### config.mk
export PLATFORM = ihp-sg13g2
export DESIGN_NAME = gb_instr_issuer
export DESIGN_NICKNAME = d
export VERILOG_FILES = /design/src/rtl/gb_instr_issuer.sv
export SDC_FILE = /design/constraint.sdc
export NUM_CORES = 1
export LEC_CHECK = 0
export BUFFER_PORTS_ARGS = -buffer_cell sg13g2_buf_2
export CAP_MARGIN = 40
export CORE_UTILIZATION = 30
export CTS_CLUSTER_SIZE = 5
export DETAILED_ROUTE_END_ITERATION = 12
export GPL_ROUTABILITY_DRIVEN = 1
export SLEW_MARGIN = 20
export SYNTH_ARGS = -nofsm -noshare
export SYNTH_HDL_FRONTEND = slang
export SYNTH_SLANG_ARGS = --single-unit
export TNS_END_PERCENT = 5
### constraint.sdc
create_clock -name clock -period 1.1 [get_ports clock]
set_clock_uncertainty 0.2 [all_clocks]
set_input_delay 0.11 -clock clock [delete_from_list [all_inputs] [get_ports clock]]
set_output_delay 0.11 -clock clock [all_outputs]
set_load 0.005 [all_outputs]
### src/rtl/gb_instr_issuer.sv
// gb_instr_issuer: buffers instructions in a FIFO and issues them to gbprocessor one at a time.
// Define GB_ISSUER_STATS_EN to add the issued_count and stall_count outputs.
module gb_instr_issuer #(
    parameter int DEPTH     = 8,
    parameter int PROBE_LAT = 4,
    parameter int IW        = 8,
    parameter int PW        = 8
) (
    input  logic          clock,
    input  logic          reset,
    input  logic          in_valid,
    output logic          in_ready,
    input  logic [IW-1:0] in_data,
    output logic [IW-1:0] instruction,
    output logic          valid,
    input  logic [PW-1:0] probe,
    output logic          res_valid,
    input  logic          res_ready,
    output logic [IW-1:0] res_instr,
    output logic [PW-1:0] res_probe,
    output logic          busy
`ifdef GB_ISSUER_STATS_EN
    ,
    output logic [15:0]   issued_count,
    output logic [15:0]   stall_count
`endif
);

    localparam int AW = $clog2(DEPTH);
    localparam int CW = (PROBE_LAT > 1) ? $clog2(PROBE_LAT) : 1;
    localparam logic [AW:0]   FULL_CNT = (AW + 1)'(DEPTH);
    localparam logic [CW-1:0] LAT_INIT = CW'(PROBE_LAT - 1);

    typedef enum logic [1:0] {
        S_IDLE,
        S_ISSUE,
        S_WAIT,
        S_REPORT
    } state_t;

    state_t        state;
    logic [CW-1:0] lat_cnt;

    logic [IW-1:0] mem [DEPTH];
    logic [AW-1:0] wr_ptr;
    logic [AW-1:0] rd_ptr;
    logic [AW:0]   count;

    logic          push;
    logic          pop;
    logic          empty;
    logic [IW-1:0] head;

    // Acceptance depends only on registered occupancy, never on a same-cycle pop.
    assign in_ready = (count != FULL_CNT);
    assign empty    = (count == '0);
    assign push     = in_valid && in_ready;
    assign pop      = (state == S_IDLE) && !empty;
    assign head     = mem[rd_ptr];
    assign busy     = (state != S_IDLE) || !empty;

    // FIFO storage; contents need no reset because count gates every read.
    always_ff @(posedge clock) begin
        if (push) begin
            mem[wr_ptr] <= in_data;
        end
    end

    // FIFO pointers wrap naturally at DEPTH; occupancy is tracked separately.
    always_ff @(posedge clock or posedge reset) begin
        if (reset) begin
            wr_ptr <= '0;
            rd_ptr <= '0;
            count  <= '0;
        end else begin
            if (push) begin
                wr_ptr <= wr_ptr + 1'b1;
            end
            if (pop) begin
                rd_ptr <= rd_ptr + 1'b1;
            end
            unique case ({push, pop})
                2'b10:   count <= count + 1'b1;
                2'b01:   count <= count - 1'b1;
                default: count <= count;
            endcase
        end
    end

    // Issue, latency wait, probe capture and result handshake sequencing.
    always_ff @(posedge clock or posedge reset) begin
        if (reset) begin
            state       <= S_IDLE;
            lat_cnt     <= '0;
            valid       <= 1'b0;
            instruction <= '0;
            res_valid   <= 1'b0;
            res_instr   <= '0;
            res_probe   <= '0;
        end else begin
            unique case (state)
                S_IDLE: begin
                    if (pop) begin
                        instruction <= head;
                        res_instr   <= head;
                        valid       <= 1'b1;
                        lat_cnt     <= LAT_INIT;
                        state       <= S_ISSUE;
                    end else begin
                        valid <= 1'b0;
                    end
                end
                S_ISSUE: begin
                    valid <= 1'b0;
                    if (lat_cnt == '0) begin
                        res_probe <= probe;
                        res_valid <= 1'b1;
                        state     <= S_REPORT;
                    end else begin
                        lat_cnt <= lat_cnt - 1'b1;
                        state   <= S_WAIT;
                    end
                end
                S_WAIT: begin
                    if (lat_cnt == '0) begin
                        res_probe <= probe;
                        res_valid <= 1'b1;
                        state     <= S_REPORT;
                    end else begin
                        lat_cnt <= lat_cnt - 1'b1;
                    end
                end
                S_REPORT: begin
                    if (res_ready) begin
                        res_valid <= 1'b0;
                        state     <= S_IDLE;
                    end
                end
                default: begin
                    state <= S_IDLE;
                end
            endcase
        end
    end

`ifdef GB_ISSUER_STATS_EN
    // Issue counter wraps; stall counter saturates while a result is refused.
    always_ff @(posedge clock or posedge reset) begin
        if (reset) begin
            issued_count <= '0;
            stall_count  <= '0;
        end else begin
            if (pop) begin
                issued_count <= issued_count + 16'd1;
            end
            if ((state == S_REPORT) && !res_ready && (stall_count != 16'hFFFF)) begin
                stall_count <= stall_count + 16'd1;
            end
        end
    end
`else
    // Statistics counters are not present in this build.
`endif

endmodule

After elaboration in Yosys (flattened, before gate mapping)
Memories as Yosys holds them, arrays and structs flattened. A register that Yosys moved wholly into a read port is not among the register bits.
Cells that the tools add are included.
{"block": "op_classes", "addsub": 5, "n_mul": 0, "div_mod_pow": 0, "magnitude_cmp": 0, "eq_ne": 11, "shifts": 0, "mux": 16, "n_bitwise": 0, "n_reduce_logical": 18}
{"operator": "two-way mux 2 bit", "n": 5}
{"operator": "nonzero test 2 bit", "n": 5}
{"operator": "AND reduction 3 bit", "n": 3}
{"operator": "!= test 2 bit, second input constant", "n": 4}
{"operator": "case mux 2 bit (4 select lines)", "n": 1}
{"operator": "case mux 4 bit (2 select lines)", "n": 1}
{"operator": "adder 3 x 1 -> 3 bit, second input constant", "n": 2}
{"operator": "== test 2 bit, second input constant", "n": 3}
{"operator": "two-way mux 1 bit", "n": 6}
{"operator": "adder 4 x 1 -> 4 bit, second input constant", "n": 1}
{"operator": "== test 2 x 1 -> 1 bit, second input constant", "n": 2}
{"operator": "zero test 2 bit", "n": 2}
{"operator": "zero test 4 bit", "n": 1}
{"operator": "!= test 4 bit, second input constant", "n": 1}
{"operator": "case mux 1 bit (2 select lines)", "n": 2}
{"operator": "case mux 2 bit (2 select lines)", "n": 1}
{"operator": "AND reduction 2 bit", "n": 2}
{"operator": "subtractor 4 x 1 -> 4 bit, second input constant", "n": 1}
{"operator": "logical AND 1 bit", "n": 2}
{"operator": "!= test 2 x 1 -> 1 bit, second input constant", "n": 1}
{"operator": "OR reduction 2 bit", "n": 1}
{"operator": "subtractor 2 x 1 -> 2 bit, second input constant", "n": 1}
{"operator": "zero test 1 bit", "n": 1}
{"operator": "logical OR 1 bit", "n": 1}
{"block": "word_totals", "register_bits": 24, "latch_bits": 0, "ram_bits": 64, "rom_bits": 0, "in_bits": 20, "wordCells": 59, "n_memories": 1}
{"memory": "mem", "depth": 8, "word_bits": 8, "read_ports": 1, "rd_clocked_by_memory_dff": 1, "write_ports": 1, "line_no": "44", "rtl": "logic [IW-1:0] mem [DEPTH];"}

Depth between registers and ports, before layout
Gate-level depths: netlist of the first run.
{"block": "depth", "word_depth": 5, "mapped_depth": 6, "ltp_nobuf": 4}

Worst setup path before layout of the first run
OpenSTA, ideal clock, no wires.
{"block": "synth_path", "path_kind": "reg-to-reg", "start": "register count[1]", "end": "memory mem[7][0]", "setup_time_ps": 122, "t_arrival_ps": 920, "setup_slack_ps": -142, "path_stages_with_launch": 7, "n_path_buf": 2, "period_less_slack_ps": 1242, "path_cell_list": "dfrbpq_1 > nor3_2 > a21oi_2 > buf_8 > and4_1 > buf_8 > mux2_1"}
{"block": "synth_via", "elab_chain_len": 4}
{"item": "start, declared", "line_no": "47", "rtl": "logic [AW:0] count;"}
{"item": "start signal, assigned", "line_no": "83", "rtl": "2'b10: count <= count + 1'b1;"}
{"item": "start signal, assigned", "line_no": "84", "rtl": "2'b01: count <= count - 1'b1;"}
{"item": "start signal, assigned", "line_no": "85", "rtl": "default: count <= count;"}
{"item": "!= test 4 bit", "line_no": "55", "rtl": "assign in_ready = (count != FULL_CNT);"}
{"item": "logical AND 1 bit", "line_no": "57", "rtl": "assign push = in_valid && in_ready;"}
{"item": "two-way mux 1 bit", "line_no": "64", "rtl": "if (push) begin"}
{"item": "two-way mux 1 bit (not written as such)", "line_no": "65", "rtl": "mem[wr_ptr] <= in_data;"}
{"item": "end, declared", "line_no": "44"}
No other way between the ends.

Worst setup path in the final report of the first run
{"block": "layout_path", "start": "register count[0]", "end": "memory mem[7][4]"}
The elaborated chain is that of the path after synthesis.

==> impl_metrics.ini, run 1 <==
[run_status]
status = finished, violations left
failing_checks = max-fanout violations, negative setup slack

[synth]
yosysSeqAreaShare = 0.5781
ys.warnings.count = 1
syn-instance-count = 318
syn_area_um2 = 8136
netlist-cell-type-count = 34
synth_area_per_cell_um2 = 25.58
flip_flop_and_latch_count_after_synthesis = 96

[power_and_ir_drop]
power.ir.vdd_worst_uv = 10010
share_seq_of_total_power = 0.477
power_switching_share = 0.2149
power.combinational.fraction = 0.317
switching_component_of_the_power_mw = 3.532
cellPowerDensity_nw_per_um2 = 1497
clockPowerShare = 0.206
cellInternalPower_mw = 12.90
leakage_nw = 1078

[placement]
place_congestion = 0.4593
post-dp-hpwl_mm = 10.27
port_buffers = 47
dp_slack_ns = -0.2165
dpl-instance-area_um2 = 9520

[sta]
final.period_utilization = 1.171
worst-slew-pin-transition_ns = 0.2624
timing.final.hold_violations = 0
fmax_mhz = 776.6
finalSetupViolations = 84
drv_fanout = 1
slew-limit-headroom = 0.8953
setup_repair_after_global_routing_missed_its_margin = yes
timing.final.max_slew_violations = 0
period_needed_ns = 1.288
final_critical_path_setup_slack_ns = -0.1876

[floorplanning]
initial_utilization = 0.3049
die_y_um = 199.7
rows = 43
dieWidth_um = 199.7
well_tap_count = 0
io-pin-count = 48
fp.dieArea_um2 = 39870
core_area_um2 = 26680

[layout]
register_area_um2 = 4714
insertedDiodeCount = 0
multi_input_area_um2 = 3114
layout-drive-gt1-share = 0.2486
final_core_util = 0.4115
filler_cell_count = 1536
layout_nets = 530
fin_area_um2 = 10980
syn2layout_area_growth_pct = 34.97

[clock_tree]
cts_tree = done
clock_latency_ns = 0.29
tritoncts.num_buffers = 17
root_buffer = buf_8
clkSlewWorstSetupHoldPaths_ns = 0.03
cts_num_sinks = 96
number_of_buffers_between_clock_root_and_the_deepest_sink = 2
ctsHtreeMaxLevel = 4

[detailed_routing]
via_count = 2918
top_layer = Metal4
drt_iter0_markers = 117
drc_errors = 0
wl_metal4_um = 162
drt-metal2-wl_mm = 7.900
routed_wire_length_per_instance_um = 27.78
metal3WireLength_mm = 6.466
detail-route-antenna-nets = 0
drt_wl_total_mm = 14.53
viasPerCell = 5.579
drt_pass1_iterations = 4

[grt]
grt.total_usage = 0.05101
grt_pass1_vias = 3298
grt_max_degree = 17
grt-ovfl-total = 0
grt_pass1_wl_mm = 22.77
grt_antenna_before_repair = 0

[worst_setup_path]
critical_path.reg2reg.startpoint = count[0]$_DFFE_PP0P_
cp_data_required_time_ns = 1.07
path_max_fanout = 8
worst_ep_arrival_time_ns = 1.26
worst-r2r-cell-count = 6
startpoint_type = register
crit-reg2reg-capture = mem[7][4]$_DFFE_PP_
critical_path.endpoint = mem[7][4]$_DFFE_PP_
timing.setup.critical_path_class = reg2reg
endpoint_kind = register
regToRegSetupSlack_ns = -0.19
timing.critical_path.from = count[0]$_DFFE_PP0P_

[min_path]
hold_path_startpoint = in_valid
hold_path_class = in2reg

[run]
max_cap_viol_count = 0
-- synthesized netlist by cell type --
cell type | count | share of area
and4_1 | 2 | 0.0036
or2_1 | 3 | 0.0033
xnor2_1 | 7 | 0.012
nand4_1 | 5 | 0.0067
a21o_1 | 3 | 0.0047
a221oi_1 | 2 | 0.0036
nor3_1 | 2 | 0.0022
nand2_1 | 8 | 0.0071
xor2_1 | 1 | 0.0018
inv_1 | 8 | 0.0054
nor3_2 | 1 | 0.0020
nor4_1 | 1 | 0.0013
tiehi | 1 | 0.00089
nor2b_1 | 2 | 0.0022
nand3_1 | 3 | 0.0033
or3_1 | 1 | 0.0016
mux2_1 | 112 | 0.25
mux4_1 | 8 | 0.037
buf_1 | 9 | 0.0080
a22oi_1 | 1 | 0.0013
nor2_1 | 5 | 0.0045
buf_4 | 11 | 0.020
a21oi_2 | 1 | 0.0018
nor2_2 | 1 | 0.0013
and2_1 | 2 | 0.0022
buf_8 | 3 | 0.0087
a21oi_1 | 8 | 0.0089
o21ai_1 | 4 | 0.0045
nor4_2 | 1 | 0.0027
and4_2 | 2 | 0.0040
nand3b_1 | 1 | 0.0016
buf_2 | 2 | 0.0022
nand2b_1 | 1 | 0.0011
dfrbpq_1 | 96 | 0.58
-- layer usage --
metal   vias to the layer above  track usage
Metal1                     1571            -
Metal2                     1309       0.1246
Metal3                       38      0.08321
Metal4                        0    0.0003339
Metal5                        -            0
-- flip-flops by register name (all words and copies together), names as in the netlist, 2 cells and up --
name and cells:
mem 64, res_instr 8, res_probe 8, count 4, rd_ptr 3, wr_ptr 3
lat_cnt 2, state 2
-- layout make-up --
type / instances / share of cell area
flip-flops and latches: 96 / 0.4293
multi-input cells: 188 / 0.2835
inverters: 8 / 0.004131
repair buffers: 135 / 0.1626
clock buffers: 32 / 0.07816
tie cells: 64 / 0.04230
-- worst max-delay path, cell delays in order (launching register included) --
cell	delay (ns)
dfrbpq_2	0.20
nor3_2	0.05
a21oi_2	0.14
buf_1	0.12
and4_2	0.20
buf_8	0.10
mux2_1	0.16
-- power groups by stage --
stage	Sequential, mW	Combinational (mW)	Clock, mW
CTS	7.84	5.05	3.44
finish	7.84	5.21	3.39
floorplan	7.69	3.36	0
global route	7.99	5.64	3.57
global placement	7.82	4.69	0
detailed placement	7.85	4.76	0
-- placed cells by master, fill, tap and decap left out, types with 3 or more instances in the layout --
cell type and instances:
nand2_2 3, buf_16 17, buf_1 40, mux4_1 8, buf_4 6, mux2_1 112
nor2_1 4, o21ai_1 4, a21oi_1 7, and4_2 4, buf_8 28, inv_1 7
a21o_1 3, or2_1 3, dfrbpq_1 90, nand4_1 5, dlygate4sd3_1 20, buf_2 56
nand2_1 5, nand3_1 3, dfrbpq_2 6, xnor2_1 7, tiehi 64
-- kinds of logic after synthesis --
kind of cell / after synthesis / synth area share
AND/OR/NAND/NOR: 41 / 0.05085
other: 1 / 0.0008921
flip-flops: 96 / 0.5781
multiplexers: 120 / 0.2872
AO/OA/AOI/OAI: 19 / 0.02475
buffers and inverters: 33 / 0.04393
XOR/XNOR: 8 / 0.01427
-- how the worst min path moves through the flow --
stage | endpoint | slack [ns] | cells past startpoint
floorplan | state[1]$_DFFE_PP0P_ | -0.02 | 1
global placement | state[1]$_DFFE_PP0P_ | 0.07 | 2
detailed placement | state[1]$_DFFE_PP0P_ | 0.07 | 2
CTS | count[1]$_DFFE_PP0P_ | 0.03 | 5
global route | count[1]$_DFFE_PP0P_ | 0.05 | 5
finish | count[1]$_DFFE_PP0P_ | 0.03 | 5
-- timing repair --
action                                  4_1_cts  5_1_grt
pin swaps                                    10        6
cloned                                        0        0
endpoints found under the hold margin        79        0
gates resized for setup                      25       15
endpoints found under the setup margin       93       95
setup buffers                                 7        0
hold buffers                                 20        0
-- through the flow --
stage / TNS, ns / total power, mW / cells / hold WS [ns]
global placement: -10.16 / 12.52 / 464 / 0.07039
detailed placement: -11.29 / 12.61 / 464 / 0.07405
floorplan: -3.970 / 11.05 / 381 / -0.01509
CTS: -10.14 / 16.33 / 523 / 0.03251
global route: -15.01 / 17.20 / 523 / 0.05403
finish: -10.74 / 16.43 / 523 / 0.03490
(Power assumes the default switching activity.)
==> run 2: changes to the inputs <==
--- a/config.mk
+++ b/config.mk
@@ -7,11 +7,14 @@
 export LEC_CHECK = 0
 export BUFFER_PORTS_ARGS = -buffer_cell sg13g2_buf_2
 export CAP_MARGIN = 40
+export CELL_PAD_IN_SITES_DETAIL_PLACEMENT = 1
+export CELL_PAD_IN_SITES_GLOBAL_PLACEMENT = 2
 export CORE_UTILIZATION = 30
 export CTS_CLUSTER_SIZE = 5
 export DETAILED_ROUTE_END_ITERATION = 12
 export GPL_ROUTABILITY_DRIVEN = 1
-export SLEW_MARGIN = 20
+export PLACE_DENSITY_LB_ADDON = 0.1
+export SLEW_MARGIN = 30
 export SYNTH_ARGS = -nofsm -noshare
 export SYNTH_HDL_FRONTEND = slang
 export SYNTH_SLANG_ARGS = --single-unit
==> run 2 against run 1 <==
- the flow finishes with violations (negative hold slack, max-fanout violations, negative setup slack)
- cell count shrank 0.76%
- clock power is essentially flat
- fmax grew 0.26%
- critical endpoint is now busy
- highest routed layer unchanged
==> impl_metrics.ini, run 2 (synthesized netlist as in run 1, its figures left out) <==
[worst_setup_path]
cp_data_required_time_ns = 0.79
crit_path_max_cell_delay_ns = 0.19
cpMostUsedCell = buf_2
critPathTopFamily = buffers and inverters
timing.setup.critical_path_class = reg2out
critical_path.reg2reg.startpoint = count[3]$_DFFE_PP0P_
endpoint_kind = output pin
critical_path.endpoint = busy
startpoint_type = register
regToRegSetupSlack_ns = -0.18
worst_ep_arrival_time_ns = 0.97
worst-path-stages = 5
worst-r2r-cell-count = 5
crit-reg2reg-capture = mem[5][6]$_DFFE_PP_
cp_cell_sequence = buf_8 > nor4_2 > buf_2 > nand2_2 > buf_2
cp.buffers_inverters = 3
path_max_fanout = 2
cpMaxStageDelayCell = dfrbpq_2
timing.critical_path.from = count[3]$_DFFE_PP0P_

[sta]
setup_repair_after_global_routing_missed_its_margin = yes
worst-slew-pin-transition_ns = 0.2255
final_critical_path_setup_slack_ns = -0.1843
timing.hold.ws_ns = -0.01289
fin_setup_tns_ns = -9.754
final.period_utilization = 1.168
drv_fanout = 1
fmax_mhz = 778.6
timing.final.hold_violations = 1
timing.final.max_slew_violations = 0
period_needed_ns = 1.284
slew-limit-headroom = 0.9101
finalSetupViolations = 84

[run_status]
status = finished, violations left
failing_checks = negative hold slack, max-fanout violations, negative setup slack

[floorplanning]
io-pin-count = 48
rows = 43
well_tap_count = 0
dieWidth_um = 199.7
initial_utilization = 0.3049
die_y_um = 199.7
fp.dieArea_um2 = 39870
core_area_um2 = 26680

[layout]
layout-drive-gt1-share = 0.2216
syn2layout_area_growth_pct = 32.29
layout.cells.most_common_list = mux2_1, dfrbpq_1, tiehi
largestRegisters = mem x64, res_instr x8, res_probe x8
registers.top_by_ff_count = mem
layout_commonest_cell = mux2_1
insertedDiodeCount = 0
layout_nets = 526
filler_cell_count = 1724
largest_register_ffs = 64

[detailed_routing]
drt_iter0_markers = 148
drt_pass1_iterations = 4
via_count = 2892
routed_wire_length_per_instance_um = 29.43
detail-route-antenna-nets = 0
drt_wl_total_mm = 15.28
drc_errors = 0
viasPerCell = 5.572

[run]
max_cap_viol_count = 0

[power_and_ir_drop]
power.ir.vdd_worst_uv = 37000
leakage_nw = 1042
cellPowerDensity_nw_per_um2 = 1513
report.power.total_mw = 16.29

[min_path]
hold_path_startpoint = in_valid
hold_path_class = in2reg

[placement]
port_buffers = 47
post-dp-hpwl_mm = 10.99
place_congestion = 0.4538

[clock_tree]
clkSlewWorstSetupHoldPaths_ns = 0.03
cts_tree = done
cts_num_sinks = 96
ctsHtreeMaxLevel = 4
number_of_buffers_between_clock_root_and_the_deepest_sink = 2
clock_latency_ns = 0.30
root_buffer = buf_8
tritoncts.num_buffers = 17

[grt]
grt.total_usage = 0.05450
grt_pass1_vias = 3382
grt-ovfl-total = 0
grt_max_degree = 17
grt_antenna_before_repair = 0
grt_pass1_wl_mm = 23.89
run 2: repair_timing:
item,CTS,global route
hold buffers,19,0
hold endpoints to repair,79,0
gates resized for setup,21,8
pin swaps,7,4
setup endpoints to repair,90,94
setup buffers,8,3
run 2: final cells by class:
class	instances	area (µm²)	area share
Inverter	8	43.55	0.004046
Multi-Input combinational cell	188	3086	0.2868
Clock buffer	32	858.2	0.07974
Sequential cell	96	4714	0.4380
Timing Repair Buffer	131	1597	0.1483
Tie cell	64	464.5	0.04316
run 2: worst min path at each step:
stage                                       end  slack [ns]  cells past startpoint
final                     wr_ptr[0]$_DFFE_PP0P_       -0.01                      5
after CTS                 wr_ptr[0]$_DFFE_PP0P_       -0.02                      5
after detailed placement   state[1]$_DFFE_PP0P_        0.07                      2
after global routing      wr_ptr[0]$_DFFE_PP0P_        0.01                      5
after floorplan            state[1]$_DFFE_PP0P_       -0.02                      1
after global placement     state[1]$_DFFE_PP0P_        0.07                      2
run 2: worst register-to-register path: stages, from the launching register on:
cell and delay [ns]:
dfrbpq_2 0.19, buf_1 0.07, a21oi_2 0.10, buf_8 0.10, and4_2 0.30, mux2_1 0.20
run 2: per-stage QoR:
| stage | instance area [µm²] | utilization | cells | worst slack [ns] |
|---|---|---|---|---|
| after CTS | 10710 | 0.4013 | 518 | -0.2015 |
| after global placement | 9371 | 0.3512 | 459 | -0.1621 |
| after detailed placement | 9371 | 0.3512 | 459 | -0.1800 |
| after floorplan | 8626 | - | 381 | -0.06502 |
| after global routing | 10760 | 0.4034 | 519 | -0.2535 |
| final | 10760 | 0.4034 | 519 | -0.1843 |
run 2: power breakdown:
| group | total [mW] | internal, mW | switching (mW) |
|---|---|---|---|
| Sequential | 7.84 | 7.17 | 0.670 |
| Clock | 3.41 | 2.33 | 1.08 |
| Combinational | 5.03 | 3.25 | 1.78 |
| Total | 16.3 | 12.7 | 3.54 |
run 2: layer usage:
| layer | global-route usage | routed length (µm) | vias up |
|---|---|---|---|
| Metal1 | - | - | 1559 |
| Metal2 | 0.1217 | 7607 | 1313 |
| Metal3 | 0.09690 | 7513 | 20 |
| Metal4 | 0.001558 | 156 | 0 |
| Metal5 | 0 | 0 | - |
==> run 3: changes to the inputs <==
--- a/config.mk
+++ b/config.mk
@@ -9,7 +9,7 @@
 export CAP_MARGIN = 40
 export CELL_PAD_IN_SITES_DETAIL_PLACEMENT = 1
 export CELL_PAD_IN_SITES_GLOBAL_PLACEMENT = 2
-export CORE_UTILIZATION = 30
+export CORE_UTILIZATION = 47
 export CTS_CLUSTER_SIZE = 5
 export DETAILED_ROUTE_END_ITERATION = 12
 export GPL_ROUTABILITY_DRIVEN = 1
==> constraint.sdc (replaced) <==
create_clock -name clock -period 1.5 [get_ports clock]
set_clock_uncertainty 0.2 [all_clocks]
set_input_delay 0.15 -clock clock [delete_from_list [all_inputs] [get_ports clock]]
set_output_delay 0.15 -clock clock [all_outputs]
set_load 0.005 [all_outputs]
==> run 3 against run 2 <==
- the run ends with max-fanout violations unresolved
- sequential share of layout area rose by 4.7 points
- design area fell by 9.9%
- die area fell by 30%
- via count fell by 6.1%
- first-iteration DRC count fell by 9.5%
- wire length fell by 10%
- count of clock-buffer cells in the layout fell by 15
- highest routed layer unchanged
- largest power group unchanged
- hold slack improved by 0.022 ns
- power fell by 37%
==> impl_metrics.ini, run 3 (synthesized netlist as in run 1, its figures left out) <==
[floorplanning]
dieWidth_um = 166.6
rows = 34
well_tap_count = 0
io-pin-count = 48
fp.dieArea_um2 = 27750
initial_utilization = 0.4831
core_area_um2 = 16840
die_y_um = 166.6

[layout]
multi_input_area_um2 = 3068
largestRegisters = mem x64, res_instr x8, res_probe x8
registers.top_by_ff_count = mem
register_area_um2 = 4703
layout_commonest_cell = mux2_1
layout-drive-gt1-share = 0.1822
syn2layout_area_growth_pct = 19.25
layout_nets = 494
layout.cells.most_common_list = mux2_1, dfrbpq_1, tiehi
largest_register_ffs = 64
insertedDiodeCount = 0
filler_cell_count = 972

[clock_tree]
clkSlewWorstSetupHoldPaths_ns = 0.03
ctsHtreeMaxLevel = 4
number_of_buffers_between_clock_root_and_the_deepest_sink = 2
cts_num_sinks = 96
cts_tree = done
tritoncts.num_buffers = 17
clock_latency_ns = 0.34
root_buffer = buf_4

[sta]
fmax_mhz = 700.9
timing.hold.ws_ns = 0.009203
fin_setup_tns_ns = 0
worst-slew-pin-transition_ns = 0.2396
finalSetupViolations = 0
drv_fanout = 1
timing.final.max_slew_violations = 0
slew-limit-headroom = 0.9045
timing.final.hold_violations = 0
period_needed_ns = 1.427
final.period_utilization = 0.9512

[detailed_routing]
wl_metal4_um = 46
drc_errors = 0
metal3WireLength_mm = 6.355
via_count = 2717
viasPerCell = 5.756
drt_iter0_markers = 134
drt_pass1_iterations = 4
routed_wire_length_per_instance_um = 29.07
drt_wl_total_mm = 13.72
drt-metal2-wl_mm = 7.320
detail-route-antenna-nets = 0

[worst_setup_path]
regToRegSetupSlack_ns = 0.12
crit_path_max_cell_delay_ns = 0.34
critical_path.endpoint = mem[3][4]$_DFFE_PP_
cp.buffers_inverters = 5
endpoint_kind = register
critPathTopFamily = buffers and inverters
timing.critical_path.from = in_valid
worst-r2r-cell-count = 5
cp_data_required_time_ns = 1.52
cpMaxStageDelayCell = dlygate4sd3_1
cpMostUsedCell = buf_1
path_max_fanout = 6
startpoint_type = primary input
timing.setup.critical_path_class = in2reg
worst-path-stages = 8
crit-reg2reg-capture = mem[3][4]$_DFFE_PP_
worst_ep_arrival_time_ns = 1.44
critical_path.reg2reg.startpoint = count[3]$_DFFE_PP0P_
cp_cell_sequence = dlygate4sd3_1 > buf_2 > inv_1 > a21oi_2 > buf_1 > nand4_1 > buf_1 > mux2_1

[grt]
grt_pass1_vias = 3112
grt.total_usage = 0.06941
grt_antenna_before_repair = 0
grt-ovfl-total = 0
grt_max_degree = 17
grt_pass1_wl_mm = 21.78

[placement]
post-dp-hpwl_mm = 9.963
port_buffers = 47
place_congestion = 0.5019

[power_and_ir_drop]
leakage_nw = 476.5
power.ir.vdd_worst_uv = 17630
cellPowerDensity_nw_per_um2 = 1056
report.power.total_mw = 10.25

[run]
max_cap_viol_count = 0

[run_status]
status = finished, violations left
failing_checks = max-fanout violations

[min_path]
hold_path_class = in2async
-- run 3: worst min-delay path by stage --
stage	startpoint	to	slack [ns]
final	reset	lat_cnt[0]$_DFFE_PP0P_	0.009
after global routing	reset	lat_cnt[0]$_DFFE_PP0P_	0.005
after CTS	reset	lat_cnt[0]$_DFFE_PP0P_	0.002
after detailed placement	res_valid$_DFFE_PP0P_	res_valid$_DFFE_PP0P_	0.11
after global placement	res_valid$_DFFE_PP0P_	res_valid$_DFFE_PP0P_	0.10
after floorplan	res_ready	state[1]$_DFFE_PP0P_	0.02
-- run 3: cell type report --
cell class,instances,share of cell area
flip-flops and latches,96,0.4848
tie cells,64,0.04788
clock buffers,17,0.04040
repair buffers,99,0.1062
multi-input cells,188,0.3163
inverters,8,0.004488
-- run 3: through the flow --
step	cells	utilization	area (µm²)	setup WS [ns]
6_report	472	0.5761	9702	0.07317
5_1_grt	472	0.5761	9702	-0.004382
4_1_cts	471	0.5754	9691	0.06173
3_5_place_dp	436	0.5347	9005	0.09918
3_3_place_gp	436	0.5347	9005	0.1146
2_1_floorplan	381	-	8593	0.2579
-- run 3: repair_timing --
action | 4_1_cts | 5_1_grt
hold endpoints to repair | 78 | 0
resized for setup | 0 | 2
setup buffers | 0 | 1
hold buffers | 18 | 0
endpoints found under the setup margin | 0 | 3
-- run 3: where the power goes --
part	internal (mW)	switching, mW
logic	1.95	1.11
clock network	0.804	0.606
registers	5.24	0.544
-- run 3: per-layer routing --
metal   vias to the layer above  track usage  share of wire
Metal5                        -            0              0
Metal4                        0            0         0.0034
Metal3                       11       0.1118           0.46
Metal2                     1229       0.1727           0.53
Metal1                     1477            -              -
